File: config.mk
export PLATFORM = ihp-sg13g2
export DESIGN_NAME = rect_pulse_seq
export DESIGN_NICKNAME = d
export VERILOG_FILES = /design/src/rtl/rect_pulse_seq.sv
export SDC_FILE = /design/constraint.sdc
export NUM_CORES = 1
export LEC_CHECK = 0
export BUFFER_PORTS_ARGS = -buffer_cell sg13g2_buf_2
export CAP_MARGIN = 20
export CORE_ASPECT_RATIO = 1.1
export CORE_UTILIZATION = 50
export CTS_CLUSTER_DIAMETER = 150
export DETAILED_ROUTE_END_ITERATION = 16
export PLACE_DENSITY = 0.82
export SLEW_MARGIN = 5
export SYNTH_ARGS = -nofsm -noshare
export SYNTH_HDL_FRONTEND = slang
export SYNTH_SLANG_ARGS = --single-unit
File: constraint.sdc
create_clock -name clk -period 3.8 [get_ports clk]
set_clock_uncertainty 0.2 [all_clocks]
set_input_delay 0.57 -clock clk [delete_from_list [all_inputs] [get_ports clk]]
set_output_delay 0.57 -clock clk [all_outputs]
set_load 0.005 [all_outputs]
File: src/rtl/rect_pulse_seq.sv
// rect_pulse_seq: repeating trapezoidal pulse sequencer.
// Emits a signed amplitude code that steps from u1 up to u2, holds, steps back and holds again.
// The configuration is captured on start, so the inputs may be rewritten while a run is active.
module rect_pulse_seq #(
  parameter int W  = 12,
  parameter int CW = 16
) (
  input  logic                clk,
  input  logic                rst_n,
  input  logic                start,
  input  logic                stop,
  input  logic signed [W-1:0] u1,
  input  logic signed [W-1:0] u2,
  input  logic        [W-1:0] slew,
  input  logic       [CW-1:0] td,
  input  logic       [CW-1:0] th,
  input  logic       [CW-1:0] tl,
  input  logic       [CW-1:0] reps,
  output logic signed [W-1:0] level,
  output logic                level_vld,
  output logic                busy,
  output logic                done,
  output logic          [2:0] phase
);

  typedef enum logic [2:0] {
    IDLE  = 3'd0,
    DELAY = 3'd1,
    RISE  = 3'd2,
    HIGH  = 3'd3,
    FALL  = 3'd4,
    LOW   = 3'd5
  } state_t;

  localparam logic [W:0]    ONE_EXT = {{W{1'b0}}, 1'b1};
  localparam logic [CW-1:0] CNT_ONE = {{(CW-1){1'b0}}, 1'b1};

  state_t        state_q;
  logic [W-1:0]  level_q;
  logic          busy_q;
  logic          done_q;
  logic [CW-1:0] holdCnt_q;
  logic [CW-1:0] repCnt_q;

  logic [W-1:0]  u1Lat_q;
  logic [W-1:0]  u2Lat_q;
  logic [W-1:0]  slewLat_q;
  logic [CW-1:0] tdLat_q;
  logic [CW-1:0] thLat_q;
  logic [CW-1:0] tlLat_q;
  logic [CW-1:0] repsLat_q;

  logic [W-1:0]  rampTarget;
  logic [W:0]    levelExt;
  logic [W:0]    targetExt;
  logic [W:0]    rampDiff;
  logic [W:0]    rampMag;
  logic [W:0]    slewExt;
  logic [W:0]    rampStep;
  logic          rampArrive;
  logic [W-1:0]  rampLevel_d;
  logic [CW-1:0] holdLen;
  logic          holdLast;
  logic [CW-1:0] repCnt_d;
  logic          lastPeriod;
  logic          periodEnd;

  // Ramp step toward the active target in W+1 bits, plus hold and period bookkeeping
  always_comb begin
    rampTarget  = (state_q == FALL) ? u1Lat_q : u2Lat_q;
    levelExt    = {level_q[W-1], level_q};
    targetExt   = {rampTarget[W-1], rampTarget};
    rampDiff    = targetExt - levelExt;
    rampMag     = rampDiff[W] ? (~rampDiff + ONE_EXT) : rampDiff;
    slewExt     = {1'b0, slewLat_q};
    rampArrive  = (slewLat_q == '0) || (rampMag <= slewExt);
    rampStep    = rampDiff[W] ? (levelExt - slewExt) : (levelExt + slewExt);
    rampLevel_d = rampArrive ? rampTarget : rampStep[W-1:0];

    holdLen = tlLat_q;
    if (state_q == DELAY) holdLen = tdLat_q;
    else if (state_q == HIGH) holdLen = thLat_q;
    holdLast = (holdCnt_q == holdLen - CNT_ONE);

    repCnt_d   = (repCnt_q == '1) ? repCnt_q : repCnt_q + CNT_ONE;
    lastPeriod = (repsLat_q != '0) && (repCnt_d == repsLat_q);
    periodEnd  = ((state_q == FALL) && rampArrive && (tlLat_q == '0)) ||
                 ((state_q == LOW) && holdLast);
  end

  // Sequencer FSM with registered level, busy and done
  always_ff @(posedge clk or negedge rst_n) begin
    if (!rst_n) begin
      state_q   <= IDLE;
      level_q   <= '0;
      busy_q    <= 1'b0;
      done_q    <= 1'b0;
      holdCnt_q <= '0;
      repCnt_q  <= '0;
      u1Lat_q   <= '0;
      u2Lat_q   <= '0;
      slewLat_q <= '0;
      tdLat_q   <= '0;
      thLat_q   <= '0;
      tlLat_q   <= '0;
      repsLat_q <= '0;
    end else begin
      done_q <= 1'b0;
      if (stop && (state_q != IDLE)) begin
        state_q   <= IDLE;
        level_q   <= u1Lat_q;
        busy_q    <= 1'b0;
        holdCnt_q <= '0;
      end else begin
        case (state_q)
          IDLE: begin
            if (start && !stop) begin
              u1Lat_q   <= u1;
              u2Lat_q   <= u2;
              slewLat_q <= slew;
              tdLat_q   <= td;
              thLat_q   <= th;
              tlLat_q   <= tl;
              repsLat_q <= reps;
              level_q   <= u1;
              busy_q    <= 1'b1;
              holdCnt_q <= '0;
              repCnt_q  <= '0;
              state_q   <= (td != '0) ? DELAY : RISE;
            end
          end
          DELAY: begin
            if (holdLast) begin
              holdCnt_q <= '0;
              state_q   <= RISE;
            end else begin
              holdCnt_q <= holdCnt_q + CNT_ONE;
            end
          end
          RISE: begin
            level_q <= rampLevel_d;
            if (rampArrive) state_q <= (thLat_q != '0) ? HIGH : FALL;
          end
          HIGH: begin
            if (holdLast) begin
              holdCnt_q <= '0;
              state_q   <= FALL;
            end else begin
              holdCnt_q <= holdCnt_q + CNT_ONE;
            end
          end
          FALL: begin
            level_q <= rampLevel_d;
            if (rampArrive && (tlLat_q != '0)) state_q <= LOW;
          end
          LOW: begin
            if (holdLast) holdCnt_q <= '0;
            else holdCnt_q <= holdCnt_q + CNT_ONE;
          end
          default: state_q <= IDLE;
        endcase

        if (periodEnd) begin
          repCnt_q <= repCnt_d;
          if (lastPeriod) begin
            state_q <= IDLE;
            busy_q  <= 1'b0;
            done_q  <= 1'b1;
          end else begin
            state_q <= RISE;
          end
        end
      end
    end
  end

  assign level     = level_q;
  assign level_vld = (state_q != IDLE);
  assign busy      = busy_q;
  assign done      = done_q;
  assign phase     = state_q;

endmodule

==> key figures, run 1 <==
Status
  – Outcome: complete, but fails checks
  – Failing checks: max-fanout violations

Clock tree
  – Clock buffer depth: 3
  – Root Buffer: buf_8
  – Sinks on the clock net: 149
  – Num CTS Buffers: 49
  – Skew-Pair Late Insertion Delay: 380 ps
  – CTS hold repair buffers: 0
  – CTS tree: built
  – Max H-tree Level: 5
  – Clk slew on worst S/H paths: 30 ps

Place
  – # port buffers: 121
  – Final Wtd Congestion: 0.560
  – Half-perimeter wire length after placement: 34.3 mm

Finish
  – FF+latch area: 0.00730 mm²
  – Diode count: 0
  – NumNets Final: 1,688
  – Most frequent cells in the layout: dfrbpq_1 (147), buf_1 (145), buf_2 (137)
  – Area of the multi-input gates: 0.0114 mm²
  – Commonest non-fill, non-tap cell in the layout: dfrbpq_1
  – Share of layout cells above drive strength 1: 15.2%
  – Final core utilization: 59.6%
  – Fill cell count: 1,992
  – P&R area growth vs syn: 16.3%

STA
  – Final Hold Fails: 0
  – Highest clock rate: 275 MHz
  – Max-fanout violation count: 1
  – RSZ-0062 raised after global routing: true
  – WHS: 118 ps
  – Fin Setup TNS: 0 ps
  – Slew Viols, Final: 0
  – Relative slew slack: 77.1%
  – Crit path time final: 3640 ps
  – Final worst-path cycle share: 95.8%
  – Final number of setup-violating endpoints: 0
  – Worst slew pin tran: 575 ps

Routing
  – Final ANT Viol Nets: 0
  – Mean routed wirelength per cell: 28.1 µm
  – 1st-iter DRT viols: 694
  – # DRC: 0
  – DRT Pass-1 Iters: 5
  – WL final: 44.7 mm
  – Via/cell ratio: 6.91
  – Via count: 11,000

Floorplan
  – Num tapcells: 0
  – # rows: 54
  – Die area: 0.0547 mm²
  – Chip height: 244 µm
  – Starting Density: 51.2%
  – Core ar.: 0.0386 mm²
  – I/O pin cnt: 122
  – Die X: 225 µm

Critical path
  – Worst Path Required: 3860 ps
  – Critical path class: reg2reg
  – Arr. time, crit path: 3700 ps
  – Critical Path Sink Type: flop
  – CP max FO: 8
  – Worst setup SP type: flop

Synth
  – Sequential fraction of the synthesis area: 36.9%
  – Synth warn: 1
  – Syn_nets: 1,448
  – Syn Inst Count: 1,344
  – Mean Syn Cell Area: 14.7 µm²
  – Synthesis-stage register bit count: 149
  – Main synth FF type: dfrbpq_1
  – Number of distinct library cells after synthesis: 37
  – Cell area after synthesis: 0.0198 mm²

Global route
  – Grt total ovfl: 0
  – Vias in the first global route: 10,300
  – Largest net degree at the start of global routing: 17
  – Global Route Usage Sum: 10.5%
  – First-pass GRT wire length: 68.0 mm
  – Initial antenna violation count: 0

Job
  – Max Cap Viol: 0

Worst hold path
  – Hold Crit Class: reg2reg
-- state kept, by name (all words and copies together), names as in the netlist --
signal / count
thLat_q: 16
repCnt_q: 16
level: 12
u1Lat_q: 12
slewLat_q: 12
u2Lat_q: 12
phase: 3
repsLat_q: 16
done: 1
tdLat_q: 16
tlLat_q: 16
busy: 1
holdCnt_q: 16
-- metrics by stage --
stage / cell area [µm²] / worst slack, ps / std cells
after global routing: 23000 / -76.2 / 1593
final: 23000 / 159 / 1593
after CTS: 22500 / 10.5 / 1552
after detailed placement: 20900 / 2.74 / 1491
after floorplan: 19800 / 505 / 1344
after global placement: 20900 / 135 / 1491
-- cell usage after synthesis, drive strengths merged, types with 41 or more instances --
cell type  count  area (µm²)
dfrbpq       149        7300
nand2        123         904
mux2         115        2090
o21ai        113        1030
a21oi        104         954
buf          102         953
nor2          98         711
xnor2         72        1050
nor3          51         535
inv           50         278
nand3         46         417
nor2b         41         376
-- final cells by class --
type	count	area share (%)
clock inverters	11	0.260
multi-input cells	1043	49.5
clock buffers	49	6.54
inverters	50	1.21
repair buffers	291	10.7
flip-flops and latches	149	31.8
-- what timing repair did --
item / 4_1_cts / 5_1_grt
setup buffers: 1 / 41
pin swaps: 1 / 24
setup endpoints to repair: 1 / 42
gates resized for setup: 1 / 44
-- worst max-delay path, cell delays in order, from the launching register on --
cell and delay, ps:
dfrbpq_1 180, buf_2 100, nand2b_2 110, buf_2 120, buf_1 80, nor4_2 120, nor3_2 90, and4_1 110
a221oi_1 180, buf_1 120, buf_2 90, a21oi_2 80, nor2_1 100, mux2_1 180, a221oi_1 120, o21ai_1 140
a221oi_1 220, or4_1 130, a221oi_1 110, o21ai_1 210, buf_1 120, buf_4 120, buf_4 120, buf_1 110
mux2_1 170, nand2_1 40, nand2_1 60
-- path summary, 6_finish.rpt --
kind | to | slack [ps] | start | cells past startpoint
max | level[7] | 160 | phase[2] | 26
min | tdLat_q[14] | 120 | tdLat_q[14] | 1
max reg2reg | level[7] | 160 | phase[2] | 26
min reg2reg | tdLat_q[14] | 120 | tdLat_q[14] | 1
max in group asynchronous | holdCnt_q[15] | 2180 | rst_n | 5
min in group asynchronous | repsLat_q[13] | 240 | rst_n | 1
-- layer usage --
| metal | part of all wire (%) | wire length (µm) | global-route usage, % |
|---|---|---|---|
| Metal2 | 51 | 22600 | 27.3 |
| Metal3 | 42 | 18800 | 15.7 |
| Metal4 | 7.5 | 3360 | 0.498 |
| Metal5 | 0.047 | 21 | 0 |
-- kinds of logic after synthesis --
kind of cell           after synthesis  synth area share, %
AO/OA/AOI/OAI                      293                 14.8
XOR/XNOR                            88                 6.46
buffers and inverters              152                 6.22
AND/OR/NAND/NOR                    547                 25.1
flip-flops                         149                 36.9
multiplexers                       115                 10.5
Power of run 1 is not shown: default switching activity piles up to over one toggle a cycle in this logic, so the estimate is an artifact.
==> run 2, diff against run 1 <==
Settings changed: ABC_AREA from default to 1, PLACE_DENSITY 0.82 to 0.83.
==> key figures, run 2 <==
Clock tree
  – CTS tree: built (unchanged)
  – Clk slew on worst S/H paths: 30 ps (about the same)
  – Skew-Pair Late Insertion Delay: 370 ps (was 380 ps)
  – Clock buffer depth: 3 (unchanged)
  – Num CTS Buffers: 49 (unchanged)
  – Root Buffer: buf_8 (unchanged)
  – Max H-tree Level: 5 (unchanged)
  – Sinks on the clock net: 149 (unchanged)

Floorplan
  – Num tapcells: 0 (unchanged)
  – Die X: 210 µm (was 225 µm)
  – Starting Density: 50.9% (was 51.2%)
  – Chip height: 227 µm (was 244 µm)
  – Core ar.: 0.0329 mm² (was 0.0386 mm²)
  – Die area: 0.0476 mm² (was 0.0547 mm²)
  – I/O pin cnt: 122 (unchanged)
  – # rows: 50 (was 54)

Synth
  – Syn_nets: 1,273 (was 1,448)
  – Ranking of synthesized cells by instance count: nand2_1 (186), inv_1 (155), dfrbpq_1 (149) (was dfrbpq_1 (149), nand2_1 (120), mux2_1 (115))
  – Sequential fraction of the synthesis area: 43.6% (was 36.9%)
  – Synthesis-stage register bit count: 149 (unchanged)
  – Main synth FF type: dfrbpq_1 (unchanged)
  – Top cells by area, synth: dfrbpq_1 (44%), nand2_1 (8.1%), xnor2_1 (5.7%), o21ai_1 (5.4%), mux2_1 (5.1%) (was dfrbpq_1 (37%), mux2_1 (11%), xnor2_1 (5.3%), o21ai_1 (5.2%), a21oi_1 (4.7%))
  – Cell area after synthesis: 0.0168 mm² (was 0.0198 mm²)
  – Count leader, synth: nand2_1 (was dfrbpq_1)
  – Mean Syn Cell Area: 14.3 µm² (was 14.7 µm²)
  – Synth warn: 1 (unchanged)
  – Post-synth top area cell: dfrbpq_1 (unchanged)
  – Syn Inst Count: 1,169 (was 1,344)
  – Yosys top cell area share: 43.6% (was 36.9%)
  – Number of distinct library cells after synthesis: 35 (was 37)

STA
  – WHS: 98.2 ps (was 118 ps)
  – Crit path time final: 3480 ps (was 3640 ps)
  – Final worst-path cycle share: 91.5% (was 95.8%)
  – Relative slew slack: 70.1% (was 77.1%)
  – Highest clock rate: 288 MHz (was 275 MHz)
  – Slew Viols, Final: 0 (unchanged)
  – Fin Setup TNS: 0 ps (unchanged)
  – Final Hold Fails: 0 (unchanged)
  – Final number of setup-violating endpoints: 0 (unchanged)
  – Max-fanout violation count: 1 (unchanged)
  – RSZ-0062 raised after global routing: false (was true)
  – Worst slew pin tran: 750 ps (was 575 ps)

Critical path
  – Crit path launch: phase[2] (unchanged)
  – Worst Path Required: 3840 ps (was 3860 ps)
  – Critical R2R Launch: phase[2] (unchanged)
  – Critical Path Sink Type: flop (unchanged)
  – Critical path buffers and inverters: 5 (was 9)
  – Critical-path top delay cell: dfrbpq_2 (was a221oi_1)
  – Worst path max stage delay: 250 ps (was 220 ps)
  – Cell family with most CP delay: compound AO/OA/AOI/OAI gates (unchanged)
  – Critical path class: reg2reg (unchanged)
  – CP max FO: 8 (unchanged)
  – Arr. time, crit path: 3520 ps (was 3700 ps)
  – Worst setup SP type: flop (unchanged)
  – Most frequent CP cell: o21ai_1

Routing
  – 1st-iter DRT viols: 553 (was 694)
  – Mean routed wirelength per cell: 25.1 µm (was 28.1 µm)
  – DRT Pass-1 Iters: 5 (unchanged)
  – Via/cell ratio: 6.08 (was 6.91)
  – WL final: 35.3 mm (was 44.7 mm)
  – Via count: 8,541 (was 11,000)
  – # DRC: 0 (unchanged)
  – Final ANT Viol Nets: 0 (unchanged)

Job
  – Max Cap Viol: 0 (unchanged)

Status
  – Outcome: complete, but fails checks (unchanged)
  – Failing checks: max-fanout violations (unchanged)

Global route
  – Grt total ovfl: 0 (unchanged)
  – Initial antenna violation count: 0 (unchanged)
  – Global Route Usage Sum: 9.85% (was 10.5%)
  – Vias in the first global route: 8,488 (was 10,300)
  – First-pass GRT wire length: 55.1 mm (was 68.0 mm)
  – Largest net degree at the start of global routing: 17 (unchanged)

Worst hold path
  – Worst hold start: repCnt_q[2] (was tdLat_q[14])
  – Hold Crit Class: reg2reg (unchanged)

Finish
  – Final instance area: 0.0198 mm² (was 0.0230 mm²)
  – Finished Layout Cells: 1,404 (was 1,593)
  – Commonest non-fill, non-tap cell in the layout: nand2_1 (was dfrbpq_1)
  – NumNets Final: 1,499 (was 1,688)
  – Diode count: 0 (unchanged)
  – Share of layout cells above drive strength 1: 17.5% (was 15.2%)
  – P&R area growth vs syn: 17.9% (was 16.3%)
  – Most frequent cells in the layout: nand2_1 (186), inv_1 (166), dfrbpq_1 (147) (was dfrbpq_1 (147), buf_1 (145), buf_2 (137))

Place
  – Placed Area: 0.0181 mm² (was 0.0209 mm²)
  – Half-perimeter wire length after placement: 27.9 mm (was 34.3 mm)
  – # port buffers: 121 (unchanged)
  – Final Wtd Congestion: 0.549 (was 0.560)
  – Placed cell count: 1,335 (was 1,491)
run 2: cell types whose count changed in the layout (fill, tap and decap cells not counted), moves of 30 or more:
cell and delta:
nand2_1 +67, a21oi_1 -51, and2_1 -30, buf_1 -61, mux2_1 -68, inv_1 +106
run 2: layer usage:
layer	global-route usage, %	part of all wire (%)	routed length (µm)	vias to the layer above
Metal1	-	-	-	4400
Metal2	25.5	52	18400	3842
Metal3	14.7	42	14900	297
Metal4	0.460	5.8	2030	2
Metal5	0	0.12	41	-
run 2: logic make-up (layout without fill, tap and decap cells):
family	count (synthesis)	after routing	synth area share (%)
muxes	47	47	5.09
xor gates and xnor gates	86	86	7.45
and+or+nand+nor	493	493	24.7
DFF	149	149	43.6
AOI/OAI and AO/OA	193	193	11.6
buffers and inverters	201	436	7.63
run 2: area by class of cell:
class                   instances  area, µm²
fillers                      1700      13200
multi-input cells             819       8180
flip-flops and latches        149       7300
repair buffers                215       1810
clock buffers                  49       1500
inverters                     161        898
clock inverters                11       59.9
run 2: final timing paths:
kind	end	slack, ps	cells after the start
worst max-delay path	level[3]	320	26
worst min-delay path	repCnt_q[2]	100	2
worst max register to register	level[3]	320	26
worst min register to register	repCnt_q[2]	100	2
max in group asynchronous	u1Lat_q[10]	2130	5
min in group asynchronous	tdLat_q[1]	270	1
run 2: worst reg2reg max path, delay by kind of cell (launching register included):
kind | cells | stage delay [ps]
AOI/OAI and AO/OA | 9 | 970
and+or+nand+nor | 9 | 840
muxes | 1 | 140
buffers and inverters | 5 | 650
xor gates and xnor gates | 2 | 300
DFF | 1 | 250
run 2: metrics by stage:
stage / setup WS [ps] / util, %
after floorplan: 840 / -
after global placement: 321 / 55.0
after detailed placement: 215 / 55.0
after CTS: 183 / 59.8
after global routing: 9.19 / 60.0
final: 322 / 60.0
run 2: timing repair:
item	in CTS	in global routing
resized for setup	0	6
setup buffers	0	9
setup endpoints to repair	0	37
hold buffers	0	0
Power of run 2 is left out for the same reason.
==> run 3, diff against run 2 <==
Clock period 3.8 ns to 3.6 ns, I/O delays scaled along.
==> key figures, run 3 (synthesis results as in run 2) <==
Critical path
  – Worst setup SP type: flop (unchanged)
  – Most frequent CP cell: nand2_2 (was o21ai_1)
  – Critical path class: reg2reg (unchanged)
  – CP max FO: 8 (unchanged)
  – Critical Path Sink Type: flop (unchanged)
  – Critical R2R Launch: phase[2] (unchanged)
  – Critical-path top delay cell: nor3_2 (was dfrbpq_2)
  – Reg2reg path depth: 32 (was 26)
  – Worst path max stage delay: 210 ps (was 250 ps)
  – Arr. time, crit path: 3490 ps (was 3520 ps)
  – Worst Path Required: 3640 ps (was 3840 ps)
  – Crit path launch: phase[2] (unchanged)

Place
  – Half-perimeter wire length after placement: 27.6 mm (was 27.9 mm)
  – Placed cell count: 1,331 (was 1,335)
  – Final Wtd Congestion: 0.546 (was 0.549)
  – DP Worst Slack: 43.7 ps (was 215 ps)
  – # port buffers: 121 (unchanged)

Floorplan
  – # rows: 50 (unchanged)
  – Die area: 0.0476 mm² (unchanged)
  – Core ar.: 0.0329 mm² (unchanged)
  – I/O pin cnt: 122 (unchanged)
  – Die X: 210 µm (unchanged)
  – Starting Density: 50.9% (unchanged)
  – Chip height: 227 µm (unchanged)
  – Num tapcells: 0 (unchanged)

STA
  – Slew Viols, Final: 0 (unchanged)
  – Highest clock rate: 290 MHz (was 288 MHz)
  – Final Hold Fails: 0 (unchanged)
  – RSZ-0062 raised after global routing: true (was false)
  – Max-fanout violation count: 1 (unchanged)
  – Crit path time final: 3450 ps (was 3480 ps)
  – Relative slew slack: 70.9% (was 70.1%)
  – Final number of setup-violating endpoints: 0 (unchanged)
  – Final worst slack: 147 ps (was 322 ps)
  – Fin Setup TNS: 0 ps (unchanged)
  – Final worst-path cycle share: 95.9% (was 91.5%)
  – Worst slew pin tran: 729 ps (was 750 ps)

Routing
  – Mean routed wirelength per cell: 25.0 µm (was 25.1 µm)
  – WL Metal4: 1.86 mm (was 2.03 mm)
  – Routed Metal2 length: 19.3 mm (was 18.4 mm)
  – 1st-iter DRT viols: 662 (was 553)
  – Via count: 8,740 (was 8,541)
  – WL final: 35.7 mm (was 35.3 mm)
  – Final ANT Viol Nets: 0 (unchanged)
  – Metal3 routed WL: 14.5 mm (was 14.9 mm)
  – # DRC: 0 (unchanged)
  – Via/cell ratio: 6.12 (was 6.08)
  – DRT Pass-1 Iters: 5 (unchanged)

Finish
  – P&R area growth vs syn: 19.5% (was 17.9%)
  – NumNets Final: 1,524 (was 1,499)
  – Share of layout cells above drive strength 1: 18.3% (was 17.5%)
  – Most frequent cells in the layout: nand2_1 (185), inv_1 (165), dfrbpq_1 (146) (was nand2_1 (186), inv_1 (166), dfrbpq_1 (147))
  – Finished Layout Cells: 1,429 (was 1,404)
  – Commonest non-fill, non-tap cell in the layout: nand2_1 (unchanged)
  – Diode count: 0 (unchanged)

Worst hold path
  – Hold Crit Class: reg2reg (unchanged)
  – Hold Path Cell Cnt: 2 (unchanged)
  – Worst hold start: repCnt_q[14] (was repCnt_q[2])

Clock tree
  – Skew-Pair Late Insertion Delay: 370 ps (about the same)
  – Max H-tree Level: 5 (unchanged)
  – CTS hold repair buffers: 0 (unchanged)
  – Clock buffer depth: 3 (unchanged)
  – Clk slew on worst S/H paths: 30 ps (about the same)
  – Num CTS Buffers: 49 (unchanged)
  – Root Buffer: buf_8 (unchanged)
  – CTS tree: built (unchanged)
  – Sinks on the clock net: 149 (unchanged)

Global route
  – Grt total ovfl: 0 (unchanged)
  – Vias in the first global route: 8,332 (was 8,488)
  – Global Route Usage Sum: 9.77% (was 9.85%)
  – First-pass GRT wire length: 54.7 mm (was 55.1 mm)
  – Largest net degree at the start of global routing: 17 (unchanged)
  – Initial antenna violation count: 0 (unchanged)

Status
  – Outcome: complete, but fails checks (unchanged)
  – Failing checks: max-fanout violations (unchanged)

Job
  – Max Cap Viol: 0 (unchanged)
[run 3: changes by cell type in the layout (fill, tap and decap cells not counted), moves of 2 or more]
| cell | change |
|---|---|
| a21oi_1 | -2 |
| nor2_1 | -2 |
| a21oi_2 | +2 |
| buf_1 | +19 |
| buf_2 | +4 |
| nor2_2 | +2 |
[run 3: cell type report]
| class | instances | area, µm² |
|---|---|---|
| clock inverters | 11 | 59.9 |
| multi-input cells | 819 | 8220 |
| inverters | 161 | 900 |
| flip-flops and latches | 149 | 7300 |
| clock buffers | 49 | 1500 |
| fillers | 1672 | 12900 |
| repair buffers | 240 | 2020 |
[run 3: path summary, 6_finish.rpt]
check                          endpoint  slack [ps]
max                         repCnt_q[5]         150
min reg2reg                repCnt_q[14]         100
min                        repCnt_q[14]         100
min in group asynchronous    thLat_q[1]         230
max reg2reg                 repCnt_q[5]         150
max in group asynchronous   repCnt_q[7]        2130
[run 3: metrics by stage]
stage	util, %	hold slack, ps	cell area [µm²]
finish	60.8	100	20000
global route	60.8	105	20000
CTS	59.6	101	19600
detailed placement	54.9	93.0	18100
global placement	54.9	81.8	18100
floorplan	-	71.1	16800
[run 3: timing repair]
item / CTS / global route
gates resized for setup: 0 / 25
setup endpoints to repair: 0 / 49
setup buffers: 0 / 38
[run 3: layer usage]
metal	part of all wire [%]	GRT usage (%)	vias up
Metal4	5.2	0.0375	3
Metal1	-	-	4451
Metal3	41	14.1	313
Metal5	0.042	0	-
Metal2	54	26.5	3973
[run 3: worst max-delay path, delay by kind of cell, from the launching register on]
| kind | cells | cell delay (ps) |
|---|---|---|
| flops | 1 | 200 |
| xor+xnor | 1 | 110 |
| mux | 1 | 130 |
| buf+inv | 4 | 320 |
| simple gates | 20 | 1740 |
| compound gates | 6 | 600 |
Power of run 3 is left out for the same reason.
